$ cat src/rtl/plane_scheduler_pkg.sv
// rtl/plane_scheduler_pkg.sv - shared types and constants for the plane scheduler
// Purpose: FSM state enum, default object count / coordinate width, color codes.
// Ports: none (package).
package plane_scheduler_pkg;

  localparam int NOBJ_DEFAULT = 4;
  localparam int CW_DEFAULT   = 11;

  typedef enum logic [1:0] {
    ST_IDLE = 2'd0,
    ST_SCAN = 2'd1,
    ST_RESP = 2'd2
  } state_t;

  localparam logic [2:0] COLOR_TRANSPARENT = 3'd0;
  localparam logic [2:0] COLOR_GREY        = 3'd1;
  localparam logic [2:0] COLOR_WHITE       = 3'd2;
  localparam logic [2:0] COLOR_RED         = 3'd3;
  localparam logic [2:0] COLOR_BLACK       = 3'd4;

endpackage

$ cat src/rtl/plane_scheduler_if.sv
// rtl/plane_scheduler_if.sv - pixel request/response and sprite lookup bundle
// Purpose: groups the request handshake, response handshake and shared lookup port.
// Ports (slave = scheduler side):
//   req_valid/req_ready/req_px/req_py        pixel request
//   rsp_valid/rsp_ready/rsp_color/rsp_obj/rsp_hit  pixel response
//   lk_ox/lk_oy/lk_px/lk_py out, lk_color in  combinational sprite lookup
interface plane_scheduler_if #(
  parameter int CW = plane_scheduler_pkg::CW_DEFAULT
) ();

  logic          req_valid;
  logic          req_ready;
  logic [CW-1:0] req_px;
  logic [CW-1:0] req_py;

  logic          rsp_valid;
  logic          rsp_ready;
  logic [2:0]    rsp_color;
  logic [1:0]    rsp_obj;
  logic          rsp_hit;

  logic [CW-1:0] lk_ox;
  logic [CW-1:0] lk_oy;
  logic [CW-1:0] lk_px;
  logic [CW-1:0] lk_py;
  logic [2:0]    lk_color;

  modport master (
    output req_valid, req_px, req_py, rsp_ready, lk_color,
    input  req_ready, rsp_valid, rsp_color, rsp_obj, rsp_hit,
    input  lk_ox, lk_oy, lk_px, lk_py
  );

  modport slave (
    input  req_valid, req_px, req_py, rsp_ready, lk_color,
    output req_ready, rsp_valid, rsp_color, rsp_obj, rsp_hit,
    output lk_ox, lk_oy, lk_px, lk_py
  );

endinterface

$ cat src/rtl/plane_pos_bank.sv
// rtl/plane_pos_bank.sv - double-banked object position storage
// Purpose: writes land in the shadow bank; commit copies shadow to active in one
//   cycle; reads come from the active bank only.
// Ports: clk, rst (async active-low), we/widx/wx/wy shadow write, commit,
//   ridx index -> rx/ry active position.
module plane_pos_bank #(
  parameter int NOBJ = 4,
  parameter int CW   = 11
) (
  input  logic          clk,
  input  logic          rst,
  input  logic          we,
  input  logic [1:0]    widx,
  input  logic [CW-1:0] wx,
  input  logic [CW-1:0] wy,
  input  logic          commit,
  input  logic [1:0]    ridx,
  output logic [CW-1:0] rx,
  output logic [CW-1:0] ry
);

  logic [CW-1:0] shadow_x [NOBJ];
  logic [CW-1:0] shadow_y [NOBJ];
  logic [CW-1:0] active_x [NOBJ];
  logic [CW-1:0] active_y [NOBJ];

  // Commit samples the shadow before this cycle's write lands, so a write in
  // the commit cycle only becomes visible at the following commit.
  always_ff @(posedge clk or negedge rst) begin
    if (!rst) begin
      for (int i = 0; i < NOBJ; i++) begin
        shadow_x[i] <= '0;
        shadow_y[i] <= '0;
        active_x[i] <= '0;
        active_y[i] <= '0;
      end
    end else begin
      if (commit) begin
        for (int i = 0; i < NOBJ; i++) begin
          active_x[i] <= shadow_x[i];
          active_y[i] <= shadow_y[i];
        end
      end
      if (we && (int'(widx) < NOBJ)) begin
        shadow_x[widx] <= wx;
        shadow_y[widx] <= wy;
      end
    end
  end

  assign rx = active_x[ridx];
  assign ry = active_y[ridx];

endmodule

$ cat src/rtl/plane_scheduler.sv
// rtl/plane_scheduler.sv - per-pixel sprite priority scheduler
// Purpose: on each pixel request, walks objects 0..NOBJ-1 one per cycle through
//   the shared lookup and reports the first enabled opaque hit (lowest index wins).
// Ports: clk, rst (async active-low), frame_start (commit request),
//   pos_we/pos_idx/pos_x/pos_y (shadow position write), obj_en (live enables),
//   bus (plane_scheduler_if.slave: request, response, lookup).
module plane_scheduler
  import plane_scheduler_pkg::*;
#(
  parameter int NOBJ = NOBJ_DEFAULT,
  parameter int CW   = CW_DEFAULT
) (
  input  logic            clk,
  input  logic            rst,
  input  logic            frame_start,
  input  logic            pos_we,
  input  logic [1:0]      pos_idx,
  input  logic [CW-1:0]   pos_x,
  input  logic [CW-1:0]   pos_y,
  input  logic [NOBJ-1:0] obj_en,
  plane_scheduler_if.slave bus
);

  localparam logic [1:0] IDX_LAST = 2'(NOBJ - 1);

  state_t        state, state_d;
  logic [1:0]    idx, idx_d;
  logic [CW-1:0] px_l, px_d, py_l, py_d;
  logic [2:0]    color_q, color_d;
  logic [1:0]    obj_q, obj_d;
  logic          hit_q, hit_d;
  logic          commit_pending, pending_d;
  logic          commit;
  logic          hit;
  logic [CW-1:0] act_x, act_y;

  // A frame_start that arrives while idle commits in the same cycle; otherwise
  // it is held until the first idle cycle so the active bank is frozen mid-scan.
  assign commit    = (state == ST_IDLE) && (commit_pending || frame_start);
  assign pending_d = !commit && (commit_pending || frame_start);

  plane_pos_bank #(.NOBJ(NOBJ), .CW(CW)) u_bank (
    .clk    (clk),
    .rst    (rst),
    .we     (pos_we),
    .widx   (pos_idx),
    .wx     (pos_x),
    .wy     (pos_y),
    .commit (commit),
    .ridx   (idx),
    .rx     (act_x),
    .ry     (act_y)
  );

  assign hit = obj_en[idx] && (bus.lk_color != COLOR_TRANSPARENT);

  always_ff @(posedge clk or negedge rst) begin
    if (!rst) begin
      state          <= ST_IDLE;
      idx            <= '0;
      px_l           <= '0;
      py_l           <= '0;
      color_q        <= '0;
      obj_q          <= '0;
      hit_q          <= 1'b0;
      commit_pending <= 1'b0;
    end else begin
      state          <= state_d;
      idx            <= idx_d;
      px_l           <= px_d;
      py_l           <= py_d;
      color_q        <= color_d;
      obj_q          <= obj_d;
      hit_q          <= hit_d;
      commit_pending <= pending_d;
    end
  end

  always_comb begin
    state_d = state;
    idx_d   = idx;
    px_d    = px_l;
    py_d    = py_l;
    color_d = color_q;
    obj_d   = obj_q;
    hit_d   = hit_q;
    case (state)
      ST_IDLE: begin
        if (bus.req_valid) begin
          px_d    = bus.req_px;
          py_d    = bus.req_py;
          idx_d   = '0;
          state_d = ST_SCAN;
        end
      end
      ST_SCAN: begin
        if (hit) begin
          color_d = bus.lk_color;
          obj_d   = idx;
          hit_d   = 1'b1;
          state_d = ST_RESP;
        end else if (idx == IDX_LAST) begin
          color_d = COLOR_TRANSPARENT;
          obj_d   = '0;
          hit_d   = 1'b0;
          state_d = ST_RESP;
        end else begin
          idx_d = idx + 2'd1;
        end
      end
      ST_RESP: begin
        if (bus.rsp_ready) state_d = ST_IDLE;
      end
      default: state_d = ST_IDLE;
    endcase
  end

  // req_ready is held low while reset is asserted so every output reads zero.
  assign bus.req_ready = rst && (state == ST_IDLE);
  assign bus.rsp_valid = (state == ST_RESP);
  assign bus.rsp_color = color_q;
  assign bus.rsp_obj   = obj_q;
  assign bus.rsp_hit   = hit_q;
  assign bus.lk_ox     = (state == ST_SCAN) ? act_x : '0;
  assign bus.lk_oy     = (state == ST_SCAN) ? act_y : '0;
  assign bus.lk_px     = (state == ST_SCAN) ? px_l  : '0;
  assign bus.lk_py     = (state == ST_SCAN) ? py_l  : '0;

endmodule

$ cat src/flat_wrapper.sv
// flat-port wrapper written by rule: the top's interface ports become plain ports
module plane_scheduler_flat import plane_scheduler_pkg::*;
#(
  parameter int NOBJ = NOBJ_DEFAULT,
  parameter int CW   = CW_DEFAULT
)
  (clk, rst, frame_start, pos_we, pos_idx, pos_x, pos_y, obj_en, bus_req_valid, bus_req_px, bus_req_py, bus_rsp_ready, bus_lk_color, bus_req_ready, bus_rsp_valid, bus_rsp_color, bus_rsp_obj, bus_rsp_hit, bus_lk_ox, bus_lk_oy, bus_lk_px, bus_lk_py);
  plane_scheduler_if #(.CW(CW)) bus_i ();
  input  logic clk;
  input  logic rst;
  input  logic frame_start;
  input  logic pos_we;
  input  logic [1:0] pos_idx;
  input  logic [CW-1:0] pos_x;
  input  logic [CW-1:0] pos_y;
  input  logic [NOBJ-1:0] obj_en;
  input wire logic [$bits(bus_i.req_valid)-1:0] bus_req_valid;
  input wire logic [$bits(bus_i.req_px)-1:0] bus_req_px;
  input wire logic [$bits(bus_i.req_py)-1:0] bus_req_py;
  input wire logic [$bits(bus_i.rsp_ready)-1:0] bus_rsp_ready;
  input wire logic [$bits(bus_i.lk_color)-1:0] bus_lk_color;
  output wire logic [$bits(bus_i.req_ready)-1:0] bus_req_ready;
  output wire logic [$bits(bus_i.rsp_valid)-1:0] bus_rsp_valid;
  output wire logic [$bits(bus_i.rsp_color)-1:0] bus_rsp_color;
  output wire logic [$bits(bus_i.rsp_obj)-1:0] bus_rsp_obj;
  output wire logic [$bits(bus_i.rsp_hit)-1:0] bus_rsp_hit;
  output wire logic [$bits(bus_i.lk_ox)-1:0] bus_lk_ox;
  output wire logic [$bits(bus_i.lk_oy)-1:0] bus_lk_oy;
  output wire logic [$bits(bus_i.lk_px)-1:0] bus_lk_px;
  output wire logic [$bits(bus_i.lk_py)-1:0] bus_lk_py;
  assign bus_i.req_valid = bus_req_valid;
  assign bus_i.req_px = bus_req_px;
  assign bus_i.req_py = bus_req_py;
  assign bus_i.rsp_ready = bus_rsp_ready;
  assign bus_i.lk_color = bus_lk_color;
  assign bus_req_ready = bus_i.req_ready;
  assign bus_rsp_valid = bus_i.rsp_valid;
  assign bus_rsp_color = bus_i.rsp_color;
  assign bus_rsp_obj = bus_i.rsp_obj;
  assign bus_rsp_hit = bus_i.rsp_hit;
  assign bus_lk_ox = bus_i.lk_ox;
  assign bus_lk_oy = bus_i.lk_oy;
  assign bus_lk_px = bus_i.lk_px;
  assign bus_lk_py = bus_i.lk_py;
  plane_scheduler #(.NOBJ(NOBJ), .CW(CW)) u_core (.clk(clk), .rst(rst), .frame_start(frame_start), .pos_we(pos_we), .pos_idx(pos_idx), .pos_x(pos_x), .pos_y(pos_y), .obj_en(obj_en), .bus(bus_i));
endmodule
$ cat config.mk
export PLATFORM = asap7
export DESIGN_NAME = plane_scheduler_flat
export DESIGN_NICKNAME = d
export VERILOG_FILES = /design/src/rtl/plane_scheduler_pkg.sv /design/src/rtl/plane_scheduler_if.sv /design/src/rtl/plane_pos_bank.sv /design/src/rtl/plane_scheduler.sv /design/src/flat_wrapper.sv
export SDC_FILE = /design/constraint.sdc
export NUM_CORES = 1
export LEC_CHECK = 0
export BUFFER_PORTS_ARGS = -buffer_cell BUFx2_ASAP7_75t_R
export CELL_PAD_IN_SITES_DETAIL_PLACEMENT = 1
export CELL_PAD_IN_SITES_GLOBAL_PLACEMENT = 1
export CORE_MARGIN = 1.5
export CORE_UTILIZATION = 40
export CORNER = TC
export DETAILED_ROUTE_END_ITERATION = 10
export PLACE_DENSITY = 0.71
export SYNTH_ARGS = -nofsm -noshare
export SYNTH_HDL_FRONTEND = slang
export SYNTH_SLANG_ARGS = --single-unit
$ cat constraint.sdc
# times in ps, capacitances in fF
create_clock -name clk -period 310 [get_ports clk]
set_input_delay 15.5 -clock clk [delete_from_list [all_inputs] [get_ports clk]]
set_output_delay 15.5 -clock clk [all_outputs]
set_load 2 [all_outputs]
==> results.py, run 1 <==
metrics = {
    "logic_synthesis": {
        "synth_area_per_cell_um2": 0.157,
        "netlist_area_um2": 142,
        "synthTopCellsByArea": "DFFASRHQNx1 56%, NOR2x1 8.3%, AO21x1 7.0%, NAND2x1 5.7%, OA21x2 5.2%",
        "syn_inst": 905,
        "seq_area_frac_synth": 0.558,
        "synth_area_leader_cell": "DFFASRHQNx1",
        "synth_seq_cells": 209,
        "synth_top_area_frac": 0.558,
        "ys_types": 25,
        "yosysWarnings": 1,
    },
    "critical_path": {
        "cp_top_family": "flip-flops",
        "path_common_cell": "BUFx6f",
        "start_kind": "flip-flop",
        "crit_slowest_cell": "DFFASRHQNx1",
        "worst-r2r-cell-count": 7,
        "crit_type": "reg -> out",
        "path_cells": "BUFx6f -> BUFx16f -> NAND2x2 -> OA211x2 -> OA21x2 -> BUFx6f",
        "worstPathRequired_ps": 295,
        "worstPathArrival_ps": 320,
        "end_kind": "output port",
        "critPathBufInv": 3,
        "cp_max_fo": 8,
        "cp.depth": 6,
        "max_stage_delay_ps": 71,
    },
    "cells_and_area": {
        "seqCellArea_um2": 79.2,
        "num_antenna_cells": 0,
        "final_cell_mix": "312 x BUFx2, 209 x DFFASRHQNx1, 209 x TIEHIx1, 126 x NOR2x1, 112 x AO21x1",
        "final_nets": 1533,
        "final_common_cell": "BUFx2",
        "fillCellCount": 2418,
        "drive_gt1_frac": 0.429,
        "multi_input_area_um2": 56.1,
        "area_growth_pct": 36.4,
    },
    "floorplan": {
        "die_w_um": 21.8,
        "fp.coreArea_um2": 350,
        "row_count": 69,
        "io_pins": 111,
        "die_h_um": 21.8,
        "initial_core_util": 0.406,
        "dieArea_um2": 477,
    },
    "routing": {
        "vias_per_cell": 6.34,
        "routedWlPerCell_um": 2.20,
        "drt_iter0_drc": 177,
        "vias": 10300,
        "routed_wl_um": 3590,
        "drt-m2-wl_um": 1440,
        "wl_m3_um": 1810,
        "m4_length_um": 263,
        "route.detailed.drc": 0,
        "ant_nets": 0,
        "drtPass1Iterations": 4,
        "top_layer": "M5",
    },
    "grt": {
        "grt_pass1_vias": 9988,
        "grt_first_pass_wirelength_um": 5530,
        "grtUsageTotal": 0.0881,
        "gr-total-overflow": 0,
        "grt_max_degree": 76,
    },
    "power_and_ir_drop": {
        "irDropWorstVdd_mv": 7.29,
        "p_per_area_nw_per_um2": 21400,
        "p_comb_frac": 0.486,
        "p_sw_mw": 1.45,
        "seqPwrFrac": 0.339,
        "clock_power_share": 0.175,
        "p_leak_nw": 137,
        "p_sw_frac": 0.349,
        "internal_power_mw": 2.70,
    },
    "sta": {
        "finalCriticalPeriod_ps": 336,
        "hold_viol": 0,
        "setup_ws_ps": -26.0,
        "worst_slew_pin_slew_ps": 157,
        "rsz0062_at_grt": "true",
        "setup-violations-final": 22,
        "drv_slew": 0,
        "fin_skew_ps": 7.22,
        "timing.final.crit_share": 1.08,
        "fmax_ghz": 2.98,
        "fin_setup_tns_ps": -458,
        "relSlewSlack": 0.509,
    },
    "run": {
        "cap_violations": 0,
    },
    "clock_tree": {
        "cts_tree": "done",
        "clock_latency_ps": 98,
        "htreeDepth": 1,
        "clock_sinks": 209,
        "clock_path_buffers": 3,
        "path_clk_slew_ps": 16,
        "clockRootBuffer": "BUFx4",
        "cts_buffers": 26,
    },
    "hold_path": {
        "hold_class": "in -> async",
    },
    "placed_design": {
        "io_buffers": 110,
        "dp_hpwl_um": 1980,
        "gp_congestion": 0.534,
        "pre_cts_ws_ps": 56.9,
    },
    "status": {
        "violations": "negative setup slack",
        "outcome": "complete, but fails checks",
    },
}
==> Yosys cell counts <==
master	n
OAI21x1	2
BUFx6f	6
AOI211x1	1
AO211x2	2
OR3x1	3
AO32x2	4
NAND3x1	1
BUFx2	31
OA211x2	44
NOR2x1	134
BUFx3	23
OA21x2	72
AO21x1	113
INVx1	59
NAND2x1	93
AOI21x1	44
BUFx4f	3
INVx2	1
DFFASRHQNx1	209
AND4x1	2
TIEHIx1	1
AND2x2	46
AND3x2	1
AND3x1	9
NAND3x2	1
==> path summary, 6_finish.rpt <==
path                                            start  slack [ps]                         end
max in group asynchronous                         rst         172  u_core.u_bank.active_x[25]
setup reg to reg                        u_core.idx[0]          13     u_core.bus.rsp_color[2]
setup / recovery                        u_core.idx[0]         -26                bus_lk_oy[0]
hold / removal                                    rst           7              u_core.px_l[4]
min in group clk                               pos_we           8  u_core.u_bank.shadow_x[16]
hold reg to reg            u_core.u_bank.active_y[20]          58  u_core.u_bank.active_y[20]
==> metrics by stage <==
stage,power (mW),utilization,cell area (um2),cells,hold WS (ps)
2_1_floorplan,2.69,-,151,1113,-5.66
3_3_place_gp,2.95,0.460,161,1321,25.4
3_5_place_dp,2.98,0.460,161,1321,25.5
4_1_cts,4.05,0.546,191,1625,1.56
5_1_grt,4.30,0.553,194,1631,2.91
6_report,4.15,0.553,194,1631,7.38
==> worst reg2reg max path, stage delays in order (launching register included) <==
cell         delay (ps)
DFFASRHQNx1          73
BUFx6f               32
INVx1                32
AO211x2              43
BUFx2                27
NAND3x2              21
AO32x2               41
BUFx2                21
==> what timing repair did <==
action | CTS | global route
endpoints found under the setup margin | 44 | 44
resized for setup | 97 | 54
hold endpoints to repair | 330 | 0
gates cloned | 8 | 3
pin swaps | 16 | 22
hold buffers | 243 | 0
setup buffers | 6 | 3
==> kinds of logic after synthesis <==
family | share of synthesized area
flip-flops | 0.558
other | 0.000308
AO/OA/AOI/OAI | 0.204
buffers and inverters | 0.0573
AND/OR/NAND/NOR | 0.181
==> area by class of cell <==
class | count | share of cell area
Tie cell | 209 | 0.0472
Tap cell | 138 | 0.0208
Multi-Input combinational cell | 572 | 0.290
Clock inverter | 3 | 0.00113
Clock buffer | 44 | 0.0368
Timing Repair Buffer | 396 | 0.181
Inverter | 60 | 0.0137
Sequential cell | 209 | 0.409
==> power groups by stage <==
stage / Sequential (mW) / Combinational (mW) / Clock, mW
6_report: 1.40 / 2.02 / 0.726
5_1_grt: 1.42 / 2.11 / 0.760
4_1_cts: 1.39 / 1.92 / 0.734
3_5_place_dp: 1.40 / 1.57 / 0
3_3_place_gp: 1.40 / 1.56 / 0
2_1_floorplan: 1.38 / 1.31 / 0
==> routing by layer <==
layer  global-route usage  up-vias
M7                      0        -
M6                      0        0
M4                 0.0145       78
M5                 0.0149        0
M3                  0.186      489
M2                  0.212     5883
M1                      -     3892
==> sequential cells by signal, summed over array words and instances (netlist names), 3 cells and up <==
signal	flops
u_core.bus.rsp_color	3
u_core.px_l	11
u_core.py_l	11
u_core.u_bank.active_x	44
u_core.u_bank.active_y	44
u_core.u_bank.shadow_x	44
u_core.u_bank.shadow_y	44
Power figures use the tool's default switching activity.
==> run 2, diff against run 1 <==
- CELL_PAD_IN_SITES_DETAIL_PLACEMENT: 1 -> 0
- CELL_PAD_IN_SITES_GLOBAL_PLACEMENT: 1 -> 2
- PLACE_DENSITY: 0.71 -> 0.81
==> run 2 against run 1 <==
  * The flow still finishes with violations (negative setup slack)
  * Die area stayed put
  * Sequential power hardly changed
  * Clock skew is 0.57 ps lower
  * Sequential cell count stayed put
==> results.py, run 2 (synthesis gave the netlist of run 1 again) <==
metrics = {
    "status": {
        "outcome": "complete, but fails checks",
        "violations": "negative setup slack",
    },
    "cells_and_area": {
        "final_nets": 1532,
        "multi_input_area_um2": 55.7,
        "fillCellCount": 1860,
        "drive_gt1_frac": 0.419,
        "final_cell_mix": "339 x BUFx2, 209 x DFFASRHQNx1, 209 x TIEHIx1, 134 x NOR2x1, 112 x AO21x1",
        "num_antenna_cells": 0,
        "final_common_cell": "BUFx2",
        "area_growth_pct": 35.1,
        "fin_util": 0.548,
        "seqCellArea_um2": 79.2,
    },
    "grt": {
        "grt_first_pass_wirelength_um": 5070,
        "grtUsageTotal": 0.0806,
        "grt_pass1_vias": 9346,
        "gr-total-overflow": 0,
        "grt_max_degree": 132,
    },
    "sta": {
        "setup_ws_ps": -25.4,
        "drv_slew": 0,
        "setup-violations-final": 22,
        "finalCriticalPeriod_ps": 335,
        "worst_slew_pin_slew_ps": 162,
        "timing.final.crit_share": 1.08,
        "hold_viol": 0,
        "fmax_ghz": 2.98,
        "rsz0062_at_grt": "true",
        "fin_skew_ps": 6.64,
        "relSlewSlack": 0.495,
    },
    "routing": {
        "wl_m3_um": 1550,
        "drt-m2-wl_um": 1410,
        "routed_wl_um": 3330,
        "routedWlPerCell_um": 2.05,
        "ant_nets": 0,
        "m4_length_um": 294,
        "vias": 10300,
        "drtPass1Iterations": 3,
        "drt_iter0_drc": 241,
        "vias_per_cell": 6.35,
        "route.detailed.drc": 0,
    },
    "power_and_ir_drop": {
        "seqPwrFrac": 0.343,
        "clock_power_share": 0.159,
        "irDropWorstVdd_mv": 7.74,
        "p_sw_mw": 1.40,
        "power_mw": 4.03,
        "p_sw_frac": 0.347,
        "p_per_area_nw_per_um2": 21000,
        "p_comb_frac": 0.498,
        "internal_power_mw": 2.63,
        "p_leak_nw": 134,
    },
    "critical_path": {
        "crit_type": "reg -> out",
        "start_kind": "flip-flop",
        "path_cells": "BUFx6f -> BUFx6f -> BUFx16f -> NAND2x1 -> OA211x2 -> OA21x2 -> BUFx6f",
        "max_stage_delay_ps": 58,
        "path_common_cell": "BUFx6f",
        "cp_max_fo": 6,
        "crit_slowest_cell": "DFFASRHQNx1",
        "worstPathArrival_ps": 320,
        "worstPathRequired_ps": 295,
        "end_kind": "output port",
    },
    "clock_tree": {
        "path_clk_slew_ps": 15,
        "htreeDepth": 1,
        "clock_latency_ps": 97,
        "clock_path_buffers": 3,
        "cts_buffers": 26,
        "clock_sinks": 209,
        "cts_tree": "done",
        "clockRootBuffer": "BUFx4",
    },
    "floorplan": {
        "fp.coreArea_um2": 350,
        "die_w_um": 21.8,
        "die_h_um": 21.8,
        "io_pins": 111,
        "initial_core_util": 0.406,
        "row_count": 69,
        "dieArea_um2": 477,
    },
    "placed_design": {
        "io_buffers": 110,
        "dp_hpwl_um": 1750,
        "gp_congestion": 0.536,
    },
    "run": {
        "cap_violations": 0,
    },
    "hold_path": {
        "hold_class": "in -> reg",
    },
}
==> run 2: cell types whose count changed in the layout (fill, tap and decap cells not counted), moves of 3 or more <==
cell,change
NOR2x1,+8
NAND2x1,+4
AND2x2,-4
INVx3,-3
NAND2x2,-4
BUFx2,+27
NOR2x2,-8
AND2x4,+4
BUFx8,-5
BUFx6f,-19
BUFx16f,+3
BUFx3,-11
==> run 2: layout make-up <==
| class | instances | share of cell area |
|---|---|---|
| tie cells | 209 | 0.0476 |
| clock buffers | 42 | 0.0324 |
| inverters | 60 | 0.0138 |
| multi-input cells | 572 | 0.290 |
| flip-flops and latches | 209 | 0.413 |
| well taps | 138 | 0.0210 |
| repair buffers | 395 | 0.182 |
==> run 2: worst paths after layout <==
| kind | startpoint | endpoint | slack (ps) | cells past startpoint |
|---|---|---|---|---|
| max in group asynchronous | rst | u_core.u_bank.active_y[43] | 233 | 6 |
| min in group asynchronous | rst | u_core.u_bank.shadow_x[13] | 14 | 6 |
| worst max register to register | u_core.idx[0] | u_core.bus.rsp_color[0] | 14 | 8 |
| worst max-delay path | u_core.idx[0] | bus_lk_ox[5] | -25 | 7 |
| worst min-delay path | obj_en[1] | u_core.bus.rsp_obj[0] | 7 | 5 |
| worst min register to register | u_core.bus.rsp_hit | u_core.bus.rsp_hit | 57 | 1 |
==> run 2: power groups by stage <==
stage	clock [mW]	sequential [mW]	combinational (mW)
finish	0.642	1.38	2.01
global route	0.681	1.40	2.11
CTS	0.653	1.38	1.90
detailed placement	0	1.40	1.56
global placement	0	1.40	1.55
floorplan	0	1.38	1.31
==> run 2: what timing repair did <==
action / in CTS / in global routing
hold buffers: 242 / 1
cloned: 7 / 5
pin swaps: 7 / 15
resized for setup: 62 / 28
setup endpoints to repair: 44 / 100
setup buffers: 7 / 6
hold endpoints to repair: 253 / 10
==> run 2: through the flow <==
| stage | hold WS [ps] | instance area (um2) | worst slack [ps] | std cells | setup TNS, ps |
|---|---|---|---|---|---|
| 2_1_floorplan | -5.66 | 151 | 81.5 | 1113 | 0 |
| 3_3_place_gp | 26.9 | 160 | 48.5 | 1315 | 0 |
| 3_5_place_dp | 26.7 | 160 | 46.9 | 1315 | 0 |
| 4_1_cts | 2.05 | 189 | -23.8 | 1613 | -445 |
| 5_1_grt | 1.58 | 192 | -38.2 | 1625 | -745 |
| 6_report | 6.96 | 192 | -25.4 | 1625 | -462 |
==> run 2: worst max-delay path, delay by kind of cell, from the launching register on <==
family | cells | cell delay [ps]
compound gates | 2 | 63
buf+inv | 4 | 86
flops | 1 | 58
simple gates | 1 | 9
==> run 2: per-layer routing <==
layer	track usage	part of all wire
M7	0	0
M6	0	0
M5	0.0147	0.022
M4	0.0188	0.088
M3	0.155	0.47
M2	0.206	0.42
==> run 3, diff against run 2 <==
- clock period: 310 -> 320 ps (I/O delays scaled with it)
==> run 3 against run 2 <==
  * First-iteration DRC count is 24% lower
  * The run ends with negative hold slack, negative setup slack unresolved
  * Setup slack improved by 16 ps
  * Register-to-register slack gained 27 ps
  * Routed wire length fell by 6.5%
  * Sequential cell count unchanged
  * Global-route usage decreased by 0.26 points
  * Highest routed layer unchanged
  * Non-clock buffer count is 16 lower
==> results.py, run 3 (synthesis gave the netlist of run 1 again) <==
metrics = {
    "status": {
        "outcome": "complete, but fails checks",
        "violations": "negative hold slack, negative setup slack",
    },
    "hold_path": {
        "hold_class": "in -> async",
    },
    "placed_design": {
        "pre_cts_ws_ps": 49.0,
        "dpl_cell_area_um2": 160,
        "io_buffers": 110,
        "post-place-cells": 1320,
        "dp_hpwl_um": 1880,
        "gp_congestion": 0.537,
    },
    "critical_path": {
        "start_kind": "flip-flop",
        "cp_max_fo": 17,
        "worstPathArrival_ps": 313,
        "crit_type": "reg -> out",
        "worstPathRequired_ps": 304,
        "end_kind": "output port",
    },
    "routing": {
        "routedWlPerCell_um": 1.94,
        "vias": 9922,
        "wl_m3_um": 1420,
        "drt-m2-wl_um": 1360,
        "drtPass1Iterations": 3,
        "route.detailed.drc": 0,
        "vias_per_cell": 6.19,
        "ant_nets": 0,
        "drt_iter0_drc": 184,
        "top_layer": "M5",
        "routed_wl_um": 3110,
        "m4_length_um": 262,
    },
    "cells_and_area": {
        "seqCellArea_um2": 79.2,
        "area_growth_pct": 30.5,
        "num_antenna_cells": 0,
        "fillCellCount": 1862,
        "fin_util": 0.529,
        "final_common_cell": "BUFx2",
        "multi_input_area_um2": 54.7,
        "drive_gt1_frac": 0.402,
        "final_cell_count_no_fill": 1602,
        "final_cell_mix": "345 x BUFx2, 209 x DFFASRHQNx1, 209 x TIEHIx1, 134 x NOR2x1, 112 x AO21x1",
        "fin_area_um2": 185,
        "final_nets": 1515,
    },
    "power_and_ir_drop": {
        "internal_power_mw": 2.33,
        "p_leak_nw": 123,
        "irDropWorstVdd_mv": 6.19,
        "clock_power_share": 0.149,
        "p_sw_mw": 1.28,
        "power_mw": 3.60,
        "seqPwrFrac": 0.371,
        "p_per_area_nw_per_um2": 19400,
        "p_sw_frac": 0.354,
        "p_comb_frac": 0.480,
    },
    "sta": {
        "setup_ws_ps": -9.38,
        "finalCriticalPeriod_ps": 329,
        "hold_viol": 2,
        "fin_skew_ps": 7.47,
        "worst_slew_pin_slew_ps": 229,
        "holdWs_ps": -1.98,
        "setup-violations-final": 22,
        "fmax_ghz": 3.04,
        "fin_setup_tns_ps": -127,
        "drv_slew": 0,
        "rsz0062_at_grt": "true",
        "timing.final.crit_share": 1.03,
        "relSlewSlack": 0.283,
    },
    "grt": {
        "grt_first_pass_wirelength_um": 4910,
        "grtUsageTotal": 0.0779,
        "grt_pass1_vias": 9183,
        "gr-total-overflow": 0,
        "grt_max_degree": 68,
    },
    "clock_tree": {
        "htreeDepth": 1,
        "path_clk_slew_ps": 15,
        "clock_path_buffers": 3,
        "cts_tree": "done",
        "clock_sinks": 209,
        "clock_latency_ps": 96,
        "cts_buffers": 25,
        "clockRootBuffer": "BUFx4",
    },
    "floorplan": {
        "dieArea_um2": 477,
        "initial_core_util": 0.406,
        "row_count": 69,
        "fp.coreArea_um2": 350,
        "io_pins": 111,
        "die_h_um": 21.8,
        "die_w_um": 21.8,
    },
    "run": {
        "cap_violations": 0,
    },
}
-- run 3: changes by cell type in the layout (fill, tap and decap cells not counted), moves of 2 or more --
| cell | previous run | this run |
|---|---|---|
| NAND2x2 | 13 | 1 |
| BUFx3 | 13 | 9 |
| BUFx6f | 33 | 29 |
| BUFx2 | 339 | 345 |
| BUFx24 | 2 | 0 |
| BUFx8 | 30 | 23 |
| NAND2x1 | 80 | 92 |
| BUFx12f | 7 | 2 |
| BUFx10 | 3 | 1 |
| AND2x2 | 41 | 45 |
| AND2x4 | 5 | 1 |
| BUFx16f | 4 | 0 |
-- run 3: metal layers --
layer / vias up / track usage
M1: 3845 / -
M2: 5554 / 0.201
M3: 452 / 0.151
M4: 71 / 0.0163
M5: 0 / 0.0133
M6: 0 / 0
M7: - / 0
-- run 3: cell type report --
cell class,instances,area share
inverter,60,0.0144
tie,209,0.0494
timing repair buffer,379,0.165
tap,138,0.0217
sequential,209,0.428
clock buffer,35,0.0269
multi-input combinational,572,0.295
-- run 3: worst paths after layout --
check / end / slack (ps) / startpoint / depth (start not counted)
max: bus_lk_ox[8] / -9 / u_core.idx[0] / 6
min: u_core.u_bank.active_y[34] / -2 / rst / 5
max reg2reg: u_core.u_bank.active_y[33] / 40 / u_core.state[0] / 6
min reg2reg: u_core.bus.rsp_hit / 57 / u_core.bus.rsp_hit / 1
max in group asynchronous: u_core.u_bank.shadow_y[33] / 224 / rst / 5
min in group clk: u_core.py_l[4] / 7 / bus_req_valid / 5
-- run 3: power groups by stage --
| stage | Combinational, mW | Clock, mW | Sequential [mW] |
|---|---|---|---|
| final | 1.73 | 0.537 | 1.34 |
| after global routing | 1.82 | 0.574 | 1.35 |
| after floorplan | 1.27 | 0 | 1.33 |
| after detailed placement | 1.50 | 0 | 1.36 |
| after global placement | 1.49 | 0 | 1.35 |
| after CTS | 1.73 | 0.550 | 1.34 |
-- run 3: worst max-delay path: stages, from the launching register on --
cell and delay [ps]:
DFFASRHQNx1 63, BUFx6f 28, BUFx6f 29, NAND2x1 11
OA211x2 35, OA21x2 25, BUFx2 22
-- run 3: repair_timing --
action                     in CTS  in global routing
gates resized for setup        49                  5
hold buffers                  239                  0
hold endpoints to repair      170                  0
setup endpoints to repair      44                 44
setup buffers                   4                  0
gates cloned                    3                  1
